===== src/rtl/stream_mux_pkg.sv =====
// ---------------------------------------------------------------------------
// stream_mux_pkg
// Shared definitions for the stream_mux_rr block and its round-robin arbiter.
//   MODE_MANUAL / MODE_RR : encodings of the MODE input.
//   clog2_min1()          : channel-index width. It never returns 0, so a
//                           single-channel instance still has a legal
//                           one-bit index.
// ---------------------------------------------------------------------------
package stream_mux_pkg;

   localparam logic MODE_MANUAL = 1'b0;
   localparam logic MODE_RR     = 1'b1;

   function automatic int clog2_min1(input int n);
      return (n <= 1) ? 1 : $clog2(n);
   endfunction

endpackage


===== src/rtl/stream_mux_rr_arbiter.sv =====
// ---------------------------------------------------------------------------
// rr_arbiter
// Purely combinational round-robin grant logic. The search starts at
// channel ptr+1 and wraps modulo NUM_CH. It grants the first requester
// found. The pointer register itself lives in the parent.
//
// Ports:
//   req   [NUM_CH] : per-channel request (valid) bits
//   ptr   [SEL_W]  : last granted channel; it has lowest priority
//   gnt   [SEL_W]  : granted channel index (0 when nothing requests)
//   gnt_v          : at least one request present
// ---------------------------------------------------------------------------
module rr_arbiter
   import stream_mux_pkg::*;
#(
   parameter int NUM_CH = 4
) (
   input  logic [NUM_CH-1:0]                 req,
   input  logic [clog2_min1(NUM_CH)-1:0]     ptr,
   output logic [clog2_min1(NUM_CH)-1:0]     gnt,
   output logic                              gnt_v
);

   localparam int SEL_W = clog2_min1(NUM_CH);

   always_comb begin
      // NOTE: every output of a combinational block gets a default first, so
      // no path leaves it unassigned and no latch is inferred.
      gnt = '0;
      // Walk from the farthest candidate to the nearest. The last hit
      // overwrites earlier ones, so the channel closest to ptr+1 wins
      // without needing a loop break.
      for (int k = NUM_CH; k >= 1; k--) begin
         if (req[(int'(ptr) + k) % NUM_CH])
            gnt = SEL_W'((int'(ptr) + k) % NUM_CH);
      end
      gnt_v = |req;
   end

endmodule


===== src/rtl/stream_mux_rr.sv =====
// ---------------------------------------------------------------------------
// stream_mux_rr
// Selects one of NUM_CH valid/ready input streams into a single registered
// output stage. There is no skid buffer: a new word is accepted only when
// the output register is empty or is being drained in the same cycle.
// Selection is either manual (SEL) or round-robin between the valid channels.
//
// Optional feature: define STREAM_MUX_TX_COUNT_EN to add TX_COUNT. TX_COUNT
// is a 16-bit wrapping count of completed output transfers.
//
// Ports:
//   CLK, RST          : clock; asynchronous active-high reset
//   IN_DATA  [NUM_CH*WIDTH] : channel i in bits [i*WIDTH +: WIDTH]
//   IN_VALID [NUM_CH]  : per-channel valid
//   IN_READY [NUM_CH]  : per-channel ready (combinational, one-hot or zero)
//   MODE               : MODE_MANUAL (0) or MODE_RR (1)
//   SEL      [SEL_W]   : channel index used in manual mode
//   OUT_DATA/OUT_VALID : registered output word and valid
//   OUT_READY          : downstream ready
//   OUT_CH   [SEL_W]   : channel that sourced OUT_DATA
//   TX_COUNT [16]      : completed transfers (only with STREAM_MUX_TX_COUNT_EN)
// ---------------------------------------------------------------------------
module stream_mux_rr
   import stream_mux_pkg::*;
#(
   parameter int WIDTH  = 2,
   parameter int NUM_CH = 4,
   parameter int SEL_W  = clog2_min1(NUM_CH)
) (
   input  logic                      CLK,
   input  logic                      RST,
   input  logic [NUM_CH*WIDTH-1:0]   IN_DATA,
   input  logic [NUM_CH-1:0]         IN_VALID,
   output logic [NUM_CH-1:0]         IN_READY,
   input  logic                      MODE,
   input  logic [SEL_W-1:0]          SEL,
   output logic [WIDTH-1:0]          OUT_DATA,
   output logic                      OUT_VALID,
   input  logic                      OUT_READY,
   output logic [SEL_W-1:0]          OUT_CH
`ifdef STREAM_MUX_TX_COUNT_EN
   ,
   output logic [15:0]               TX_COUNT
`endif
);

   logic             can_load;
   logic [SEL_W-1:0] ptr;
   logic [SEL_W-1:0] rr_gnt;
   logic             rr_gnt_v;
   logic             man_v;
   logic [SEL_W-1:0] gnt;
   logic             gnt_v;
   logic [WIDTH-1:0] gnt_data;

   rr_arbiter #(
      .NUM_CH (NUM_CH)
   ) u_arb (
      .req   (IN_VALID),
      .ptr   (ptr),
      .gnt   (rr_gnt),
      .gnt_v (rr_gnt_v)
   );

   always_comb begin
      can_load = !OUT_VALID || OUT_READY;

      // Decoding SEL with an equality loop makes an out-of-range index
      // (SEL >= NUM_CH) read as "not valid" rather than indexing past the
      // vector.
      man_v = 1'b0;
      for (int i = 0; i < NUM_CH; i++) begin
         if (SEL == SEL_W'(i))
            man_v = IN_VALID[i];
      end

      if (MODE == MODE_RR) begin
         gnt   = rr_gnt;
         gnt_v = rr_gnt_v;
      end else begin
         gnt   = SEL;
         gnt_v = man_v;
      end

      gnt_data = '0;
      IN_READY = '0;
      for (int i = 0; i < NUM_CH; i++) begin
         if (gnt == SEL_W'(i)) begin
            gnt_data    = IN_DATA[i*WIDTH +: WIDTH];
            IN_READY[i] = can_load && gnt_v;
         end
      end
   end

   // NOTE: state registers use non-blocking assignments. All flops then
   // sample pre-edge values, whatever order the blocks are evaluated in.
   always_ff @(posedge CLK or posedge RST) begin
      if (RST) begin
         OUT_VALID <= 1'b0;
         OUT_DATA  <= '0;
         OUT_CH    <= '0;
         // Pointing at the last channel gives channel 0 first priority.
         ptr       <= SEL_W'(NUM_CH - 1);
      end else if (can_load) begin
         if (gnt_v) begin
            OUT_VALID <= 1'b1;
            OUT_DATA  <= gnt_data;
            OUT_CH    <= gnt;
            // Manual grants leave the fairness pointer alone.
            if (MODE == MODE_RR)
               ptr <= gnt;
         end else begin
            OUT_VALID <= 1'b0;
         end
      end
   end

`ifdef STREAM_MUX_TX_COUNT_EN
   logic [15:0] tx_cnt;

   always_ff @(posedge CLK or posedge RST) begin
      if (RST)
         tx_cnt <= '0;
      else if (OUT_VALID && OUT_READY)
         tx_cnt <= tx_cnt + 16'd1;
   end

   assign TX_COUNT = tx_cnt;
`endif

endmodule


===== config.mk =====
export PLATFORM = ihp-sg13g2
export DESIGN_NAME = stream_mux_rr
export DESIGN_NICKNAME = d
export VERILOG_FILES = /design/src/rtl/stream_mux_pkg.sv /design/src/rtl/stream_mux_rr_arbiter.sv /design/src/rtl/stream_mux_rr.sv
export SDC_FILE = /design/constraint.sdc
export NUM_CORES = 1
export LEC_CHECK = 0
export BUFFER_PORTS_ARGS = -buffer_cell sg13g2_buf_4
export CAP_MARGIN = 40
export CORE_AREA = 25 25 88 91
export DETAILED_ROUTE_END_ITERATION = 16
export DIE_AREA = 0 0 113 116
export GPL_TIMING_DRIVEN = 0
export PLACE_DENSITY_LB_ADDON = 0.12
export SLEW_MARGIN = 0
export SYNTH_ARGS = -nofsm -noshare
export SYNTH_HDL_FRONTEND = slang
export SYNTH_HIERARCHICAL = 1
export SYNTH_SLANG_ARGS = --single-unit

===== constraint.sdc =====
create_clock -name CLK -period 1.6 [get_ports CLK]
set_input_delay 0 -clock CLK [delete_from_list [all_inputs] [get_ports CLK]]
set_output_delay 0 -clock CLK [all_outputs]
set_load 0.02 [all_outputs]

==> flow_summary.toml, run 1 <==
[finish]
fin_util = 0.325
nets = 100
area_growth_pct = 45.8
drive_gt1_frac = 0.420
final_cell_count_no_fill = 81
diodes = 0

[critical_path]
timing.rr.start = "ptr[1]"
critPathKind = "reg2out"
ff2ff_setup_slack_ns = 0.33
critical_path.endpoint_type = "output pin"
required_ns = 1.60
crit_end = "IN_READY[0]"
crit_start = "ptr[1]"
reg2reg_depth = 8
crit_arrival_ns = 1.30
worst_setup_path_start_kind = "register"
crit_fanout = 5
r2r-end = "OUT_DATA[1]"

[cts]
cts_buffers = 3
cts.sinks = 7
clk_latency_ns = 0.15
holdBufCountCts = 0
cts_resized = 0
cts.clk_slew.worst_paths_ns = 0.05
clockRootBuffer = "buf_2"
postCtsSetupBuffers = 0
htree_levels = 1
cts_tree = "done"
clockBufferDepth = 2

[sta]
tns_ns = 0
slew_headroom = 0.917
hold_violations = 0
whs_ns = 0.0845
fmaxAchievable_ghz = 0.768
fin_skew_ns = 0.00160
drv_fanout = 0
maxSlewViolCount = 0
setup_viol = 0
rsz0062_at_grt = "false"
worst_pin_slew_ns = 0.207
post-route-min-period_ns = 1.30
period_share = 0.814

[run]
drv_cap = 0

[synth]
synth_top_area_cell = "dfrbpq_1"
netlist_instances = 51
synth-seq-cells = 7
syn_area_per_cell_sq_um = 17.5
synth_nets = 69
ys_warn_count = 4
synth_area_leaders = "dfrbpq_1 (38%), mux4_1 (13%), mux2_1 (12%), a21oi_1 (5.1%), nor4_1 (4.9%)"
seq_area_frac_synth = 0.383
synth_top_area_share = 0.383
yosysUniqueCellTypes = 20
syn_area_sq_um = 894

[pwr]
pwr-share-seq = 0.504
p_int_uw = 454
power_frac_clock = 0.133
switching_power_uw = 149
p_sw_frac = 0.247
irDropWorstVdd_uv = 1070
p_per_area_nw_per_um2 = 462
combinationalPowerShare = 0.363
p_leak_nw = 178

[die]
die_y_microns = 116
taps = 0
die_x_microns = 113
start_util = 0.223
rows = 17
io_pins = 27
core_area_sq_um = 4010
fp.dieArea_sq_um = 13100

[route]
num_vias = 436
via_per_inst = 5.38
drc = 0
ant_nets = 0
drt_wl_total_microns = 2230
routedWlPerCell_microns = 27.5
drt-pass1-iter-count = 4
drtIter0Drc = 50

[global_route]
grt_usage = 0.0245
grt.metal4_usage = 0
grt_pass1_vias = 493
metal2_usage = 0.0570
grt-busiest-layer = "Metal2"
grtUsagemetal3 = 0.0423
antenna_found_initial = 0
grt_max_degree = 8
grt_pass1_wl_microns = 3250
grt_overflow = 0

[worst_hold_path]
whs_path_depth = 3
hold_path_class = "in2reg"

[placement]
io_buffers = 26
hpwl_microns = 1920
gp_congestion = 0.507
dp.cells = 77

[outcome]
outcome = "completed"
-- metal layers --
metal | up-vias | routed length [microns]
Metal5 | - | 0
Metal2 | 180 | 1120
Metal4 | 0 | 5
Metal3 | 2 | 1100
Metal1 | 254 | -
-- how the worst min path moves through the flow --
| stage | startpoint | slack, ns | end |
|---|---|---|---|
| floorplan | OUT_READY | 0.15 | OUT_VALID |
| finish | OUT_READY | 0.08 | OUT_VALID |
| detailed placement | OUT_READY | 0.25 | OUT_VALID |
| CTS | OUT_READY | 0.08 | OUT_VALID |
| global route | OUT_READY | 0.09 | OUT_VALID |
| global placement | OUT_VALID | 0.25 | OUT_VALID |
-- power by group through the flow --
stage                     logic (mW)  clock network [mW]  registers [mW]
after detailed placement       0.224                   0           0.308
after global placement         0.224                   0           0.307
after global routing           0.240              0.0907           0.309
after floorplan                0.111                   0           0.323
final                          0.219              0.0802           0.304
after CTS                      0.224              0.0830           0.305
-- synth_stat cells --
master / n
dfrbpq_1: 7
mux4_1: 3
nor2b_1: 3
inv_2: 1
o21ai_1: 2
mux2_2: 1
nor2b_2: 1
nor4_1: 4
mux2_1: 6
nand2b_1: 2
a22oi_1: 1
nor2_2: 1
a21oi_1: 5
a21oi_2: 1
or4_1: 1
nand2_1: 2
inv_1: 6
and2_1: 2
nor2_1: 1
a21o_1: 1
-- placed cells by master, fill, tap and decap left out --
cell type	netlist	final
nor4_1	4	4
o21ai_1	2	2
buf_4	0	26
nor2b_2	1	1
or4_1	1	1
dfrbpq_1	7	7
inv_1	6	7
nor2_1	1	1
mux4_1	3	3
nand2_1	2	2
mux2_1	6	6
mux2_2	1	1
a21o_1	1	1
nand2b_1	2	2
inv_2	1	1
buf_2	0	3
nor2_2	1	1
a22oi_1	1	1
a21oi_2	1	1
nor2b_1	3	3
and2_1	2	2
a21oi_1	5	5
-- worst max-delay path, cell delays in order (launching register included) --
cell and delay, ns:
dfrbpq_1 0.19, inv_1 0.09, mux2_1 0.18, a22oi_1 0.08, o21ai_1 0.06, and2_1 0.09
a21o_1 0.16, nor4_1 0.15, buf_4 0.16
-- stage by stage --
stage               worst slack (ns)  instance area (sq um)  power [mW]
floorplan                      0.482                    894       0.434
global placement               0.321                   1270       0.532
detailed placement             0.333                   1270       0.532
CTS                            0.283                   1300       0.612
global route                   0.127                   1300       0.640
finish                         0.298                   1300       0.603
-- sequential cells by signal, indices dropped and copies added, names as in the netlist --
name	count
OUT_CH	2
ptr	2
OUT_DATA	2
OUT_VALID	1
-- kinds of logic after synthesis --
kind of cell	count (synthesis)	share of synthesized area
DFF	7	0.383
buffers and inverters	7	0.0446
and+or+nand+nor	17	0.187
AOI/OAI and AO/OA	10	0.114
muxes	10	0.272
-- cell type report --
class,instances,area (sq um)
clock buffer,3,27.2
sequential,7,343
multi-input combinational,37,512
timing repair buffer,26,377
fill,270,2710
inverter,7,39.9
clock inverter,1,5.44
No activity file was read; power rests on OpenSTA's default activity.
==> run 2: changes to the inputs <==
clock period = 1.1 ns   (was 1.6 ns; I/O delays follow)
==> flow_summary.toml, run 2 (synthesis gave the netlist of run 1 again) <==
[outcome]
outcome = "finished, violations left"
violations = "setup timing"

[route]
metal2_length_microns = 1250
ant_nets = 0
via_per_inst = 5.47
drt-pass1-iter-count = 3
num_vias = 492
drt_wl_total_microns = 2470
drtIter0Drc = 67
routedWlPerCell_microns = 27.4
drc = 0
wl_metal3_microns = 1200
wl_metal4_microns = 22

[cts]
cts.clk_slew.worst_paths_ns = 0.05
holdBufCountCts = 0
clockRootBuffer = "buf_2"
cts_buffers = 3
htree_levels = 1
cts_tree = "done"
cts.sinks = 7
clk_latency_ns = 0.16
clockBufferDepth = 2

[critical_path]
reg2reg_depth = 9
crit_arrival_ns = 1.24
critPathKind = "reg2reg"
required_ns = 1.15
ff2ff_setup_slack_ns = -0.1
crit_fanout = 4
critical_path.endpoint_type = "register"
worst_setup_path_start_kind = "register"

[finish]
nets = 109
final_common_cell = "buf_4"
drive_gt1_frac = 0.511
area_growth_pct = 60.6
diodes = 0
design_area_sq_um = 1440
final_cell_mix = "buf_4 (26), buf_1 (7), dfrbpq_1 (6), inv_1 (6), mux2_1 (6)"
reg.largest.list = "OUT_CH (2), OUT_DATA (2), ptr (2)"

[placement]
hpwl_microns = 1940
gp_congestion = 0.508
post-place-ws_ns = -0.0839
place_area_sq_um = 1280
io_buffers = 26

[worst_hold_path]
hold_path_class = "in2reg"
whs_path_depth = 3

[sta]
fmaxAchievable_ghz = 0.837
finalWorstSetupSlack_ns = -0.0951
hold_violations = 0
period_share = 1.09
maxSlewViolCount = 0
drv_fanout = 0
tns_ns = -0.450
fin_skew_ns = 0.00512
slew_headroom = 0.914
rsz0062_at_grt = "true"
post-route-min-period_ns = 1.20
setup_viol = 7
worst_pin_slew_ns = 0.216

[global_route]
grt_pass1_vias = 504
grt_overflow = 0
grt_pass1_wl_microns = 3550
grt_usage = 0.0268
antenna_found_initial = 0
grt_max_degree = 8

[die]
die_x_microns = 113
taps = 0
core_area_sq_um = 4010
io_pins = 27
die_y_microns = 116
fp.dieArea_sq_um = 13100
start_util = 0.223
rows = 17

[pwr]
p_per_area_nw_per_um2 = 653
p_leak_nw = 170
irDropWorstVdd_uv = 3090
total_power_uw = 938

[run]
drv_cap = 0
==> run 2: changes by cell type in the layout (fill, tap and decap cells not counted), sizes merged <==
cell / change
buf: +9
==> run 2: worst max-delay path, stage by stage (launching register included) <==
cell and delay (ns):
dfrbpq_2 0.20, inv_4 0.03, mux2_1 0.15, a22oi_1 0.08
o21ai_1 0.06, and2_2 0.10, a21o_2 0.15, buf_2 0.09
mux4_1 0.10, mux2_1 0.11
==> run 2: path summary, 6_finish.rpt <==
check                                 start           to
worst max-delay path                 ptr[1]  OUT_DATA[0]
worst min-delay path              OUT_READY    OUT_VALID
worst max register to register       ptr[1]  OUT_DATA[0]
worst min register to register  OUT_DATA[1]  OUT_DATA[1]
max in group asynchronous               RST       ptr[0]
min in group asynchronous               RST    OUT_CH[1]
==> run 2: final cells by class <==
type	instances	area, sq um
clock inverter	1	5.44
timing repair buffer	35	446
clock buffer	3	27.2
fill	266	2570
sequential	7	345
multi-input combinational	37	564
inverter	7	49.0
==> run 2: per-layer routing <==
| layer | global-route usage | vias up | share of wire |
|---|---|---|---|
| Metal5 | 0 | - | 0 |
| Metal4 | 0 | 0 | 0.0089 |
| Metal3 | 0.0459 | 5 | 0.49 |
| Metal2 | 0.0626 | 215 | 0.51 |
| Metal1 | - | 272 | - |
==> run 2: timing repair <==
action	CTS	global route
gates resized for setup	7	5
endpoints found under the hold margin	0	0
pin swaps	0	1
setup buffers	6	4
endpoints found under the setup margin	6	8
==> run 2: where the power goes <==
group	internal (mW)	switching, mW	total [mW]
clock	0.0567	0.0638	0.121
sequential	0.425	0.0225	0.447
combinational	0.211	0.159	0.370
total	0.692	0.246	0.938
==> run 2: stage by stage <==
step                 util  hold WS [ns]  instances
finish              0.358         0.107         90
global route        0.358         0.101         90
CTS                 0.347        0.0911         87
detailed placement  0.319         0.248         77
global placement    0.319         0.248         77
floorplan               -         0.153         51
==> run 3: changes to the inputs <==
RECOVER_POWER = 25   (was not set)
==> flow_summary.toml, run 3 (synthesis gave the netlist of run 1 again) <==
[critical_path]
cp_cell_sequence = "inv_4 -> mux2_1 -> a22oi_1 -> o21ai_1 -> and2_2 -> a21o_2 -> buf_2 -> mux4_1 -> mux2_1"
crit_fanout = 4
critical_path.endpoint_type = "register"
slowest_delay_ns = 0.20
crit_arrival_ns = 1.24
cpMostUsedCell = "mux2_1"
reg2reg_depth = 9
ff2ff_setup_slack_ns = -0.1
cp_slowest_cell = "dfrbpq_2"
required_ns = 1.15
timing.rr.start = "ptr[1]"
worst_setup_path_start_kind = "register"
r2r-end = "OUT_DATA[0]"
critPathKind = "reg2reg"

[finish]
drive_gt1_frac = 0.500
reg.largest.list = "OUT_CH (2), OUT_DATA (2), ptr (2)"
fin_util = 0.358
final_common_cell = "buf_4"
final_cell_mix = "buf_4 (25), buf_1 (7), dfrbpq_1 (6), inv_1 (6), mux2_1 (6)"
nets = 109
area_growth_pct = 60.6
diodes = 0

[cts]
cts_tree = "done"
cts.sinks = 7
holdBufCountCts = 0
cts_buffers = 3
clockRootBuffer = "buf_2"
clk_latency_ns = 0.16
htree_levels = 1
cts.clk_slew.worst_paths_ns = 0.05
clockBufferDepth = 2

[worst_hold_path]
hold_path_class = "in2reg"
holdPathEnd = "OUT_VALID"
holdCritStartpoint = "OUT_READY"
whs_path_depth = 3

[global_route]
grt_pass1_wl_microns = 3550
grt_max_degree = 8
grt_pass1_vias = 504
grt_usage = 0.0268
grt_overflow = 0
antenna_found_initial = 0

[outcome]
violations = "setup timing"
outcome = "finished, violations left"

[route]
metal2_length_microns = 1250
drc = 0
wl_metal4_microns = 22
routedWlPerCell_microns = 27.5
drt-pass1-iter-count = 3
num_vias = 492
drt_wl_total_microns = 2470
ant_nets = 0
drtIter0Drc = 68
wl_metal3_microns = 1200
via_per_inst = 5.47

[die]
die_y_microns = 116
core_area_sq_um = 4010
io_pins = 27
rows = 17
fp.dieArea_sq_um = 13100
start_util = 0.223
taps = 0
die_x_microns = 113

[sta]
rsz0062_at_grt = "true"
whs_ns = 0.107
drv_fanout = 0
worst_pin_slew_ns = 0.217
post-route-min-period_ns = 1.20
maxSlewViolCount = 0
period_share = 1.09
hold_violations = 0
tns_ns = -0.450
setup_viol = 7
finalWorstSetupSlack_ns = -0.0951
slew_headroom = 0.914
fin_skew_ns = 0.00512
fmaxAchievable_ghz = 0.837

[pwr]
pwr-share-seq = 0.477
p_sw_frac = 0.262
irDropWorstVdd_uv = 3090
switching_power_uw = 246
combinationalPowerShare = 0.394
p_per_area_nw_per_um2 = 653
power_frac_clock = 0.129
p_leak_nw = 170
total_power_uw = 938
p_int_uw = 692

[placement]
io_buffers = 26
hpwl_microns = 1940
post-place-ws_ns = -0.0839
gp_congestion = 0.508

[run]
drv_cap = 0
==> run 3: changes by cell type in the layout (fill, tap and decap cells not counted) <==
cell and change:
buf_4 -1, dlygate4sd2_1 +1
==> run 3: timing repair <==
| action | CTS | global route |
|---|---|---|
| resized for setup | 7 | 5 |
| cloned | 0 | 0 |
| pin swaps | 0 | 1 |
| setup buffers | 6 | 4 |
| setup endpoints to repair | 6 | 8 |
==> run 3: worst max-delay path by stage <==
stage / slack (ns) / to / depth (start not counted) / startpoint
finish: -0.1 / OUT_DATA[0] / 9 / ptr[1]
global placement: -0.1 / OUT_DATA[1] / 8 / ptr[1]
CTS: -0.11 / IN_READY[0] / 8 / ptr[1]
floorplan: 0.02 / OUT_DATA[0] / 8 / ptr[1]
global route: -0.19 / IN_READY[0] / 8 / ptr[1]
detailed placement: -0.08 / OUT_DATA[0] / 8 / ptr[1]
==> run 3: cell type report <==
cell class              count  area [sq um]
inverters                   7          49.0
repair buffers             35           446
clock inverters             1          5.44
flip-flops and latches      7           345
fillers                   266          2570
clock buffers               3          27.2
multi-input cells          37           564
==> run 3: worst max-delay path, delay by kind of cell, from the launching register on <==
kind	cells	cell delay [ns]
mux	3	0.36
simple gates	1	0.10
buf+inv	2	0.12
flops	1	0.20
compound gates	3	0.29
==> run 3: layer usage <==
metal   vias up  share of wire  track usage
Metal5        -              0            0
Metal3        5           0.49       0.0459
Metal1      272              -            -
Metal4        0         0.0089            0
Metal2      215           0.51       0.0626
==> run 3: power by group through the flow <==
stage | clock (mW) | sequential [mW] | combinational (mW)
after floorplan | 0 | 0.470 | 0.165
after global placement | 0 | 0.447 | 0.330
after detailed placement | 0 | 0.447 | 0.328
after CTS | 0.129 | 0.448 | 0.353
after global routing | 0.145 | 0.453 | 0.399
final | 0.121 | 0.447 | 0.370
==> run 3: stage by stage <==
step / cells / instance area (sq um)
after CTS: 87 / 1390
after detailed placement: 77 / 1280
after global placement: 77 / 1280
after floorplan: 51 / 904
final: 90 / 1440
after global routing: 90 / 1440
